==> src/rtl/hsv_core_alu_issue.sv <==
// Issue buffer between decode and the ALU: a small FIFO with flush support.
// The ALU micro-op type lives in hsv_core_pkg, kept in this file so the block stands alone.

package hsv_core_pkg;
  typedef enum logic [1:0] {
    ALU_BITWISE_AND,
    ALU_BITWISE_OR,
    ALU_BITWISE_XOR,
    ALU_BITWISE_PASS
  } alu_bitwise_t;

  typedef struct packed {
    alu_bitwise_t bitwise_select;
    logic [31:0]  rs1;
    logic [31:0]  rs2;
    logic [4:0]   rd;
  } alu_data_t;
endpackage

module hsv_core_alu_issue #(
  parameter int DEPTH = 2
) (
  input  logic                                  clk_core,
  input  logic                                  rst_core,
  input  logic [$bits(hsv_core_pkg::alu_data_t)-1:0] in_data,
  input  logic                                  in_valid,
  output logic                                  in_ready,
  output logic [$bits(hsv_core_pkg::alu_data_t)-1:0] alu_data,
  output logic                                  valid_o,
  input  logic                                  ready_i,
  input  logic                                  flush_req,
  output logic                                  flush_ack,
  output logic [$clog2(DEPTH+1)-1:0]            count
);

  localparam int W  = $bits(hsv_core_pkg::alu_data_t);
  localparam int PW = $clog2(DEPTH);
  localparam int CW = $clog2(DEPTH+1);

  typedef enum logic {RUN, FLUSH} state_e;

  state_e          state_q, state_d;
  logic [PW-1:0]   head_q, head_d;
  logic [PW-1:0]   tail_q, tail_d;
  logic [CW-1:0]   count_q, count_d;
  logic [W-1:0]    mem_q [DEPTH];

  logic push, pop;

  // Handshake outputs depend only on registered state, so neither side sees
  // a combinational path through this block.
  always_comb begin
    in_ready  = 1'b0;
    valid_o   = 1'b0;
    flush_ack = 1'b0;
    if (state_q == RUN) begin
      in_ready = (count_q < CW'(DEPTH));
      valid_o  = (count_q != '0);
    end else begin
      flush_ack = 1'b1;
    end
  end

  assign push     = in_valid && in_ready;
  assign pop      = valid_o && ready_i;
  assign alu_data = valid_o ? mem_q[head_q] : '0;
  assign count    = count_q;

  // A flush edge discards whatever transfer happened to coincide with it.
  always_comb begin
    state_d = state_q;
    head_d  = head_q;
    tail_d  = tail_q;
    count_d = count_q;
    case (state_q)
      RUN: begin
        if (flush_req) begin
          state_d = FLUSH;
          head_d  = '0;
          tail_d  = '0;
          count_d = '0;
        end else begin
          if (push) tail_d = tail_q + 1'b1;
          if (pop)  head_d = head_q + 1'b1;
          if (push && !pop)      count_d = count_q + 1'b1;
          else if (pop && !push) count_d = count_q - 1'b1;
        end
      end
      FLUSH: begin
        if (!flush_req) state_d = RUN;
      end
      default: state_d = RUN;
    endcase
  end

  always_ff @(posedge clk_core) begin
    if (rst_core) begin
      state_q <= RUN;
      head_q  <= '0;
      tail_q  <= '0;
      count_q <= '0;
    end else begin
      state_q <= state_d;
      head_q  <= head_d;
      tail_q  <= tail_d;
      count_q <= count_d;
    end
  end

  // Storage is not reset; only entries covered by count are ever presented.
  always_ff @(posedge clk_core) begin
    if (push && !flush_req && !rst_core) begin
      mem_q[tail_q] <= in_data;
    end
  end

endmodule
==> config.mk <==
export PLATFORM = ihp-sg13g2
export DESIGN_NAME = hsv_core_alu_issue
export DESIGN_NICKNAME = d
export VERILOG_FILES = /design/src/rtl/hsv_core_alu_issue.sv
export SDC_FILE = /design/constraint.sdc
export NUM_CORES = 1
export LEC_CHECK = 0
export ABC_CLOCK_PERIOD_IN_PS = 1300
export BUFFER_PORTS_ARGS = -buffer_cell sg13g2_buf_4
export CAP_MARGIN = 20
export CORE_ASPECT_RATIO = 1.1
export CORE_MARGIN = 20
export CORE_UTILIZATION = 31
export DETAILED_ROUTE_END_ITERATION = 10
export GPL_TIMING_DRIVEN = 0
export PLACE_DENSITY_LB_ADDON = 0.25
export SETUP_SLACK_MARGIN = 0.02
export SKIP_LAST_GASP = 1
export SLEW_MARGIN = 15
export SYNTH_ARGS = -nofsm -noshare
export SYNTH_HDL_FRONTEND = slang
export SYNTH_SLANG_ARGS = --single-unit
export TNS_END_PERCENT = 5
==> constraint.sdc <==
create_clock -name clk_core -period 1.3 [get_ports clk_core]
set_clock_uncertainty 0.05 [all_clocks]
set_input_delay 0.065 -clock clk_core [delete_from_list [all_inputs] [get_ports clk_core]]
set_output_delay 0.065 -clock clk_core [all_outputs]
set_load 0.01 [all_outputs]
After elaboration in Yosys (flattened, before gate mapping) --
Memories as Yosys holds them, arrays and structs flattened. A register that Yosys moved wholly into a read port is not among the register bits. Index checks and enable logic that the tools add are counted.
Word-level totals: register bits after elaboration 5, memory bits (writable) 142, input bits 76, output and inout port bits 76, word-level logic and storage cells 44, memories 1
Memories:
- mem_q | words 2, width 71, rd ports 1, clocked after memory_dff 1, write ports 1, line 46 | logic [W-1:0] mem_q [DEPTH];
Operators by class: add/subtract/negate cells 4, order comparisons 1, multiplexer cells 16, bitwise gates (word level) 1, reductions and logical operators 17
Operator list (count):
- 71-bit 2-to-1 mux | 1
- 1-bit 2-to-1 mux | 12
- 1-bit logical AND | 6
- 2-bit 2-to-1 mux | 3
- 2-bit AND reduction | 3
- 2-bit nonzero test | 3
- 1-bit zero test | 4
- 3-bit nonzero test | 1
- 1-bit adder, second input constant | 2
- 2-bit by 1-bit adder with 2-bit output, second input constant | 1
- 2-bit < comparator, second input constant | 1
- 2-bit by 1-bit subtractor with 2-bit output, second input constant | 1
- 1-bit inverter | 1

Depth between registers and ports, before layout --
Gate-level depths: netlist (run 1).
word-level depth 8, mapped depth 7, gate-level depth less buffers 4

Least setup slack after synthesis (run 1) --
Ideal clock, no wire load.
path kind flip-flop to flip-flop, start register state_q, end memory mem_q[1][46] (netlist name), setup time 0.122 ns, arrival time 0.953 ns, setup slack 0.176 ns, cell stages (with the launch flop) 8, period minus slack after synthesis 1.124 ns, path through dfrbpq_1 > buf_16 > nor2b_2 > nand2_2 > nor4_2 > buf_8 > buf_16 > mux2_1
On the way: word-level cells in the longest chain between the ends 6
Ends and longest elaborated chain:
- start, declared | line 42 | state_e state_q, state_d;
- start signal, assigned | line 103 | state_q <= state_d;
- 1-bit 2-to-1 mux | line 56 | if (state_q == RUN) begin
- 1-bit logical AND | line 64 | assign push = in_valid && in_ready;
- 1-bit logical AND (2 in a row) | line 112 | if (push && !flush_req && !rst_core) begin
- 1-bit 2-to-1 mux | line 112
- 1-bit 2-to-1 mux (not written as such) | line 113 | mem_q[tail_q] <= in_data;
- end, declared | line 46
Every way passes these cells.

Final worst setup path (run 1) --
start register count_q[1] (netlist: count[1]), end output alu_data[16] (netlist name)
On the way: word-level cells in the longest chain between the ends 3
Ends and longest elaborated chain:
- start, declared | line 45 | logic [CW-1:0] count_q, count_d;
- start signal, assigned | line 106 | count_q <= count_d;
- 2-bit nonzero test | line 58 | valid_o = (count_q != '0);
- 1-bit 2-to-1 mux | line 56
- 71-bit 2-to-1 mux | line 66 | assign alu_data = valid_o ? mem_q[head_q] : '0;
- end, declared | line 28 | output logic [$bits(hsv_core_pkg::alu_data_t)-1:0] alu_data,
Every way passes these cells.

==> results by group, run 1 <==
Timing
  – Pins over their slew limit: 0
  – Max-fanout violation count: 1
  – Worst slew margin: approximately 93%
  – Setup violators final: around 180
  – Min Tclk post-route: about 1.4 ns
  – RSZ-0062 raised after global routing: true
  – Setup TNS: -13.20 ns
  – Final Hold Viols: 0
  – Final hold slack: between 0.03 and 0.04 ns
  – Worst Tran Pin Value: roughly 0.18 ns
  – Setup slack after layout: -0.122 ns
  – Fin crit share: 109%
  – Fmax: 703 MHz

Die
  – Die ar.: approximately 60,000 um^2
  – I/O pins: 152
  – Initial Util: about a third
  – Die Wd: about 240 um
  – Die H: 255 um
  – Row count: 56
  – Total core area: approximately 41,000 um^2
  – Well tap count: 0

Placed design
  – Post-DP Area: 16,500 um^2
  – Post-DP HPWL: between 20,000 and 25,000 um
  – GPL Wtd Cong: around 0.5
  – Port Buffer Count: 149

Logic synthesis
  – Mapped Area: approximately 13,000 um^2
  – Netlist cell types: 25
  – Top cells by area, synth: dfrbpq_1 (56%), mux2_1 (20%), a21oi_1 (5.4%)
  – Largest area contributor in the netlist: dfrbpq_1
  – #FFs+latches synth: about 150
  – Mean Syn Cell Area: 22.2 um^2
  – Synth warn: 1
  – Post-synth top flop: dfrbpq_1
  – Post-synth top area share: between 50% and 60%
  – Post-Syn Instances: 586
  – Sequential cell area fraction in the yosys report: 55.8%

Run status
  – Status: finished with violations
  – Failing checks: max-fanout violations, negative setup slack

Clock tree
  – Clock Latency Late Sink: between 0.3 and 0.4 ns
  – Clk root buf: buf_8
  – CTS Sinks: approximately 150
  – Cts bufs inserted: 49
  – Clk buf depth: 3
  – H-tree depth: 5
  – Clock-pin transition on the worst setup and hold timing paths: about 0.020 ns
  – TritonCTS clock tree: built

Setup path
  – CP Data Required Time: ~1.2 ns
  – Worst path bufs/invs: 6
  – Critical-path cell list: buf_16, o21ai_1, buf_4, buf_8, buf_4, buf_8, nor2_2, buf_4
  – Startpoint class of the critical path: flop
  – Slowest-stage cell, CP: dfrbpq_2
  – CP max stage delay: approximately 0.20 ns
  – CP delay by family, top: buffers and inverters
  – CP dominant cell by count: buf_4
  – Crit end category: primary output
  – Crit path DAT: between 1 and 1.5 ns
  – Worst-path fanout max: 8
  – Kind of critical path: flop to primary output

Routing
  – Metal3 wire length: ~13,000 um
  – Routed len/inst: roughly 27 um
  – WL Metal4: 77 um
  – Iteration-0 DRC Markers: ~140
  – DR pass1 iterations: 4
  – Metal2 Routed Length: between 15,000 and 20,000 um
  – Vias post-DR: 5,304
  – DRT Wirelength: 29,200 um
  – Antenna Violating Nets Remaining: 0
  – Drt via density: slightly below 5
  – Residual DRC: 0

GRT
  – Vias in the first global route: approximately 6,200
  – GRT overflow: 0
  – Total GRT Usage: under 10%
  – Initial antenna violation count: 0
  – Largest net degree at the start of global routing: 17
  – First-pass GRT wire length: 44,600 um

Power
  – P_int: 12.3 mW
  – Total power: approximately 15 mW
  – Switching part of the total: between 10% and 20%
  – Worst vdd ir: around 9400 uV
  – Power Density: roughly 730 nW/um^2
  – Switching Power: 2.53 mW
  – Leak pwr: about 1500 nW
  – Sequential share of power: 52.0%
  – Clock power frac: between 30% and 40%
  – Logic pwr share: between 10 and 15%

Cells and area
  – Diodes inserted: 0
  – Layout Utilization: between 40% and 50%
  – Share of cells above drive strength 1: 29.7%
  – Post-Layout Inst Area: between 20,000 and 25,000 um^2
  – Fill cells: 2,263
  – Layout Nets: roughly 1,100
  – Syn-to-layout area delta: 56.7%

Worst hold path
  – Hold Crit Class: input port to flop

Job
  – Max cap viols: 0
sequential cells by signal, indices dropped and copies added, names as in the netlist, named ones only:
register,count
state_q,1
mem_q,142
head_q,1
tail_q,1
count,2
worst paths after layout:
check                       to  slack (ns)  depth (start not counted)    startpoint
setup / recovery  alu_data[16]       -0.12                          8      count[1]
hold / removal        count[1]        0.04                          5      in_valid
setup reg to reg  mem_q[1][43]       -0.09                          8       state_q
hold reg to reg   mem_q[0][23]        0.26                          1  mem_q[0][23]
stage by stage:
step                      instances  setup slack, ns
final                          1069           -0.122
after global routing           1069           -0.212
after CTS                      1067           -0.154
after floorplan                 733            0.176
after detailed placement        920           -0.495
after global placement          882          -0.0388
Yosys cell counts (3+ instances only):
cell type / instances
buf_16: 15
a21oi_1: 78
nor2b_1: 75
mux2_1: 140
inv_1: 5
nand2b_1: 4
buf_1: 15
dfrbpq_1: 148
nor2_1: 74
o21ai_1: 3
buf_8: 4
buf_2: 9
worst register-to-register path: stages, from the launching register on:
cell and delay [ns]:
dfrbpq_2 0.20, buf_16 0.08, nor2b_2 0.06, nand2_2 0.08
nor4_2 0.13, buf_8 0.17, buf_16 0.11, buf_2 0.18
mux2_1 0.22
layout by cell type, fill, tap and decap left out, types with 3 or more instances in the layout:
master,count
buf_4,150
nor2_1,45
a21oi_1,76
buf_8,59
buf_2,22
buf_1,18
nor2b_1,74
tiehi,148
o21ai_1,3
nand2b_1,4
inv_1,16
dfrbpq_1,146
mux2_1,140
nor2_2,29
buf_16,43
dlygate4sd3_1,76
timing repair:
item	in CTS	in global routing
endpoints found under the hold margin	148	0
setup buffers	11	2
setup endpoints to repair	186	184
hold buffers	76	0
gates resized for setup	132	21
pin swaps	4	2
cloned	0	0
power groups by stage:
stage | registers (mW) | logic [mW] | clock network [mW]
6_report | 7.69 | 1.80 | 5.32
5_1_grt | 7.77 | 1.97 | 5.64
4_1_cts | 7.70 | 1.77 | 5.42
3_5_place_dp | 7.74 | 1.50 | 0
3_3_place_gp | 7.72 | 1.46 | 0
2_1_floorplan | 7.64 | 1.08 | 0
logic make-up after synthesis:
group	share of synthesized area [%]
compound gates	5.85
simple gates	10.6
mux	19.9
buf+inv	7.81
flops	55.8
other cells	0.0559
area by class of cell:
cell class / count / area, um^2 / area share (%)
repair buffers: 276 / 4350 / 21.3
clock inverters: 12 / 65.3 / 0.321
flip-flops and latches: 148 / 7250 / 35.6
clock buffers: 49 / 1500 / 7.39
tie cells: 148 / 1070 / 5.27
inverters: 6 / 39.9 / 0.196
multi-input cells: 387 / 4840 / 23.8
plain buffers: 43 / 1240 / 6.09
routing by layer:
layer | vias up | global-route usage [%] | part of all wire [%]
Metal5 | - | 0 | 0.034
Metal2 | 2344 | 15.7 | 54
Metal1 | 2935 | - | -
Metal3 | 21 | 11.0 | 46
Metal4 | 4 | 0.0508 | 0.26
(Power assumes the default switching activity.)
==> run 2: changes to the inputs <==
--- a/config.mk
+++ b/config.mk
@@ -14,6 +14,7 @@
 export DETAILED_ROUTE_END_ITERATION = 10
 export GPL_TIMING_DRIVEN = 0
 export PLACE_DENSITY_LB_ADDON = 0.25
+export REMOVE_ABC_BUFFERS = 1
 export SETUP_SLACK_MARGIN = 0.02
 export SKIP_LAST_GASP = 1
 export SLEW_MARGIN = 15
==> results by group, run 2 (synthesis results as in run 1) <==
Worst hold path
  – Hold Crit Class: input port to flop

Cells and area
  – Fill cells: 2,353 (+4.0%)
  – Syn-to-layout area delta: 51.8%
  – Commonest non-fill, non-tap cell in the layout: buf_4
  – Layout Nets: 1,129 (-0.53%)
  – Largest register FFs: 142 (unchanged)
  – Diodes inserted: 0 (unchanged)
  – Seq. cell area: 7260 um^2 (about the same)
  – Most frequent cells in the layout: buf_4 (160), tiehi (148), dfrbpq_1 (144)
  – Most flop-heavy register: mem_q
  – Area of the multi-input gates: 4800 um^2 (-0.90%)
  – Share of cells above drive strength 1: 28.4% (-1.2 points)

Timing
  – Fin crit share: 104% (-5.9 points)
  – Pins over their slew limit: 0 (unchanged)
  – Max-fanout violation count: 1 (unchanged)
  – Fmax: 743 MHz (+5.7%)
  – Final Hold Viols: 0 (unchanged)
  – Worst slew margin: 93.0% (+0.39 points)
  – Min Tclk post-route: 1.35 ns (-0.0765 ns)
  – Setup TNS: -0.718 ns (+12.49 ns)
  – Setup violators final: 39 (-79%)
  – Setup slack after layout: -0.0456 ns (+0.0765 ns)
  – RSZ-0062 raised after global routing: true
  – Worst Tran Pin Value: 0.174 ns (-0.00984 ns)

GRT
  – Largest net degree at the start of global routing: 17 (unchanged)
  – GR peak layer: Metal2
  – Metal2 Usage GRT: 13.8% (-2.0 points)
  – GRT overflow: 0 (unchanged)
  – First-pass GRT wire length: 41,100 um (-7.7%)
  – Metal3 usage: 10.7% (-0.30 points)
  – Metal4 Usage GRT: 0% (-0.051 points)
  – Vias in the first global route: 5,904 (-4.1%)
  – Initial antenna violation count: 0 (unchanged)
  – Total GRT Usage: 6.06% (-0.53 points)

Power
  – Clock power frac: 36.1% (+0.2 points)
  – Worst vdd ir: 9020 uV (-3.9%)
  – Sequential share of power: 52.3% (+0.3 points)
  – Total power: 14.7 mW (-0.76%)
  – P_int: 12.2 mW (-0.38%)
  – Power Density: 745 nW/um^2 (+2.5%)
  – Leak pwr: 1530 nW (+0.82%)
  – Switching Power: 2.46 mW (-2.6%)
  – Logic pwr share: 11.6% (-0.5 points)
  – Switching part of the total: 16.8% (-0.32 points)

Clock tree
  – H-tree depth: 5 (unchanged)
  – TritonCTS clock tree: built
  – Clock Latency Late Sink: 0.37 ns (about the same)
  – Cts bufs inserted: 49 (unchanged)
  – Clock-pin transition on the worst setup and hold timing paths: 0.03 ns (about the same)
  – Clk buf depth: 3 (unchanged)
  – Clk root buf: buf_8
  – CTS Sinks: 148 (unchanged)

Die
  – Well tap count: 0 (unchanged)
  – Die Wd: 235 um (unchanged)
  – Row count: 56 (unchanged)
  – Total core area: 41,300 um^2 (unchanged)
  – Die ar.: 59,900 um^2 (unchanged)
  – Die H: 255 um (unchanged)
  – Initial Util: 31.5% (unchanged)
  – I/O pins: 152 (unchanged)

Setup path
  – Crit path DAT: 1.23 ns (-0.08 ns)
  – Startpoint class of the critical path: flop
  – Worst-path fanout max: 8 (unchanged)
  – Kind of critical path: flop to primary output
  – CP Data Required Time: 1.19 ns (about the same)
  – Crit end category: primary output

Routing
  – Drt via density: 4.80 (-3.3%)
  – Iteration-0 DRC Markers: 141 (-2.1%)
  – DRT Wirelength: 26,800 um (-8.3%)
  – WL Metal4: 52 um (-32%)
  – Vias post-DR: 5,099 (-3.9%)
  – Metal2 Routed Length: 14,000 um (-11%)
  – Routed len/inst: 25.2 um (-7.7%)
  – Residual DRC: 0 (unchanged)
  – Antenna Violating Nets Remaining: 0 (unchanged)
  – DR pass1 iterations: 4 (unchanged)
  – Metal3 wire length: 12,800 um (-4.7%)

Run status
  – Failing checks: max-fanout violations, negative setup slack
  – Status: finished with violations

Placed design
  – Port Buffer Count: 151 (+1.3%)
  – Post-DP HPWL: 19,600 um (-8.9%)
  – GPL Wtd Cong: 0.532 (+3.3%)

Job
  – Max cap viols: 0 (unchanged)
run 2: changes by cell type in the layout (fill, tap and decap cells not counted), moves of 10 or more:
cell and change:
buf_4 +10, nor2_2 -10, nor2_1 +10, buf_16 -16
run 2: timing repair:
| action | in CTS | in global routing |
|---|---|---|
| hold buffers | 75 | 0 |
| setup buffers | 15 | 9 |
| setup endpoints to repair | 212 | 203 |
| endpoints found under the hold margin | 148 | 0 |
| resized for setup | 153 | 28 |
| pin swaps | 4 | 5 |
run 2: cell type report:
cell class | count | area share [%]
Sequential cell | 148 | 36.8
Timing Repair Buffer | 313 | 25.3
Clock buffer | 49 | 7.63
Clock inverter | 12 | 0.331
Inverter | 6 | 0.184
Multi-Input combinational cell | 387 | 24.3
Tie cell | 148 | 5.45
run 2: layer usage:
layer / part of all wire, % / vias up
Metal1: - / 2911
Metal2: 52 / 2179
Metal3: 48 / 9
Metal4: 0.19 / 0
Metal5: 0 / -
run 2: path summary, 6_finish.rpt:
path | cells after the start | endpoint | slack [ns] | start
worst max-delay path | 9 | alu_data[48] | -0.05 | state_q
worst min-delay path | 3 | count[1] | 0.19 | rst_core
worst max register to register | 10 | mem_q[1][0] | -0.04 | state_q
worst min register to register | 1 | mem_q[0][47] | 0.26 | mem_q[0][47]
run 2: power by group through the flow:
stage          Sequential [mW]  Combinational, mW  Clock, mW
4_1_cts                   7.70               1.68       5.43
6_report                  7.69               1.70       5.30
5_1_grt                   7.76               1.87       5.67
3_5_place_dp              7.74               1.43          0
2_1_floorplan             7.64               1.06          0
3_3_place_gp              7.73               1.50          0
run 2: worst max-delay path: stages (launching register included):
cell	delay (ns)
dfrbpq_2	0.19
inv_2	0.03
o21ai_1	0.04
buf_2	0.10
buf_8	0.09
buf_16	0.07
buf_16	0.07
buf_16	0.08
nor2_2	0.08
buf_8	0.09
run 2: through the flow:
stage / util, % / area, um^2 / hold WS, ns / worst slack, ns / cells
global placement: 37.0 / 15300 / 0.183 / -3.83 / 840
global route: 47.8 / 19700 / 0.158 / -0.146 / 1063
finish: 47.8 / 19700 / 0.189 / -0.0456 / 1063
CTS: 47.1 / 19400 / 0.160 / -0.0759 / 1054
floorplan: - / 13100 / 0.0677 / -2.00 / 689
detailed placement: 38.2 / 15800 / 0.184 / -0.778 / 907
==> run 3: changes to the inputs <==
--- a/config.mk
+++ b/config.mk
@@ -10,11 +10,11 @@
 export CAP_MARGIN = 20
 export CORE_ASPECT_RATIO = 1.1
 export CORE_MARGIN = 20
-export CORE_UTILIZATION = 31
+export CORE_UTILIZATION = 55
 export DETAILED_ROUTE_END_ITERATION = 10
 export GPL_TIMING_DRIVEN = 0
+export HOLD_SLACK_MARGIN = 0.15
 export PLACE_DENSITY_LB_ADDON = 0.25
-export REMOVE_ABC_BUFFERS = 1
 export SETUP_SLACK_MARGIN = 0.02
 export SKIP_LAST_GASP = 1
 export SLEW_MARGIN = 15
==> results by group, run 3 (synthesis results as in run 1) <==
Cells and area
  – Non-filler instance count after layout: 1,069 (+0.56%)
  – Diodes inserted: 0 (unchanged)
  – Share of cells above drive strength 1: 32.6% (+4.2 points)
  – Most flop-heavy register: mem_q
  – Commonest non-fill, non-tap cell in the layout: tiehi
  – Syn-to-layout area delta: 57.6%
  – Post-Layout Inst Area: 20,500 um^2 (+3.8%)
  – Layout Nets: 1,135 (+0.53%)
  – Largest register FFs: 142 (unchanged)
  – Fill cells: 530 (-77%)
  – Most frequent cells in the layout: tiehi (148), dfrbpq_1 (144), buf_4 (140), mux2_1 (140), dlygate4sd3_1 (76)

Routing
  – Vias post-DR: 6,230 (+22%)
  – DR pass1 iterations: 4 (unchanged)
  – Antenna Violating Nets Remaining: 0 (unchanged)
  – Drt via density: 5.83 (+21%)
  – Residual DRC: 0 (unchanged)
  – Iteration-0 DRC Markers: 512 (+260%)
  – Routed len/inst: 33.7 um (+34%)
  – DRT Wirelength: 36,000 um (+34%)

Setup path
  – Critical-path cell list: buf_8, buf_8, buf_8, buf_8, buf_8, nor2b_1, a21oi_1, nor2_2, buf_4
  – Kind of critical path: flop to primary output
  – Worst path bufs/invs: 6 (-1)
  – Startpoint class of the critical path: flop
  – CP delay by family, top: buffers and inverters
  – Crit path DAT: 1.39 ns (+0.16 ns)
  – Worst-path fanout max: 8 (unchanged)
  – Crit end category: primary output
  – CP dominant cell by count: buf_8
  – CP max stage delay: 0.19 ns (about the same)
  – CP Data Required Time: 1.19 ns (about the same)
  – Slowest-stage cell, CP: dfrbpq_2
  – R2r setup slk: -0.09 ns (-0.05 ns)

Clock tree
  – Clk root buf: buf_8
  – H-tree depth: 5 (unchanged)
  – Clock Latency Late Sink: 0.37 ns (about the same)
  – Cts bufs inserted: 49 (unchanged)
  – Clk buf depth: 3 (unchanged)
  – CTS Sinks: 148 (unchanged)
  – Clock-pin transition on the worst setup and hold timing paths: 0.03 ns (about the same)
  – TritonCTS clock tree: built

Timing
  – RSZ-0062 raised after global routing: true
  – Final Hold Viols: 0 (unchanged)
  – Min Tclk post-route: 1.51 ns (+0.164 ns)
  – Setup TNS: -12.53 ns (-11.81 ns)
  – Worst Tran Pin Value: 0.180 ns (+0.00543 ns)
  – Fmax: 663 MHz (-11%)
  – Pins over their slew limit: 0 (unchanged)
  – Setup violators final: 184 (+370%)
  – Fin crit share: 116% (+13 points)
  – Max-fanout violation count: 1 (unchanged)
  – Worst slew margin: 92.8% (-0.22 points)
  – Setup slack after layout: -0.209 ns (-0.164 ns)

Run status
  – Failing checks: max-fanout violations, negative setup slack
  – Status: finished with violations

Power
  – Total power: 15.2 mW (+3.6%)
  – Leak pwr: 403 nW (-74%)
  – Power Density: 744 nW/um^2 (-0.19%)
  – Worst vdd ir: 8010 uV (-11%)

Die
  – Die ar.: 37,500 um^2 (-37%)
  – Die Wd: 187 um (-21%)
  – Die H: 201 um (-21%)
  – I/O pins: 152 (unchanged)
  – Total core area: 22,600 um^2 (-45%)
  – Well tap count: 0 (unchanged)
  – Row count: 41 (-27%)
  – Initial Util: 57.4% (+26 points)

GRT
  – Initial antenna violation count: 0 (unchanged)
  – Metal2 Usage GRT: 34.3% (+20 points)
  – GRT overflow: 0 (unchanged)
  – GR peak layer: Metal2
  – Metal4 Usage GRT: 0.241% (+0.24 points)
  – Vias in the first global route: 6,399 (+8.4%)
  – Total GRT Usage: 12.1% (+6.0 points)
  – Largest net degree at the start of global routing: 17 (unchanged)
  – Metal3 usage: 16.0% (+5.3 points)
  – First-pass GRT wire length: 50,100 um (+22%)

Placed design
  – Dpl ws: -0.389 ns (+0.388 ns)
  – Post-DP Area: 16,500 um^2 (+4.7%)
  – Port Buffer Count: 149 (-1.3%)
  – Post-DP HPWL: 20,300 um (+3.7%)
  – # placed instances: 920 (+1.4%)
  – GPL Wtd Cong: 0.541 (+1.7%)

Worst hold path
  – Hold Crit Class: input port to flop

Job
  – Max cap viols: 0 (unchanged)
run 3: cell types whose count changed in the layout (fill, tap and decap cells not counted), sizes merged:
cell and change:
dlygate4sd3 +1, buf +5
run 3: area by class of cell:
class	instances	area (um^2)	share of cell area (%)
repair buffers	277	4410	21.5
tie cells	148	1070	5.25
inverters	6	47.2	0.230
clock buffers	49	1500	7.35
multi-input cells	387	4970	24.3
clock inverters	12	65.3	0.319
plain buffers	42	1140	5.58
flip-flops and latches	148	7260	35.5
run 3: worst paths after layout:
path	startpoint	endpoint	cells after the start
min reg2reg	mem_q[0][1]	mem_q[0][1]	1
max reg2reg	count[1]	mem_q[1][4]	7
max	flop	alu_data[32]	9
min	rst_core	tail_q	3
run 3: per-stage QoR:
stage	hold WS [ns]	util, %
4_1_cts	0.151	89.5
3_5_place_dp	0.145	72.9
6_report	0.164	90.5
2_1_floorplan	0.135	-
5_1_grt	0.160	90.5
3_3_place_gp	0.143	71.7
run 3: where the power goes:
group / switching [mW] / internal, mW
clock network: 1.73 / 3.68
logic: 0.797 / 1.22
registers: 0.399 / 7.41
total: 2.93 / 12.3
run 3: worst min-delay path, stage by stage:
cell           delay, ns
dlygate4sd3_1       0.36
buf_8               0.09
a21oi_1             0.03
run 3: metal layers:
layer   wire length, um  vias to the layer above
Metal4             2030                        0
Metal3            13000                      250
Metal1                -                     2939
Metal2            21000                     3041
Metal5                0                        -
run 3: timing repair:
action,in CTS,in global routing
hold buffers,75,1
pin swaps,10,6
endpoints found under the hold margin,148,2
gates resized for setup,150,43
setup buffers,11,3
setup endpoints to repair,186,184
cloned,0,0
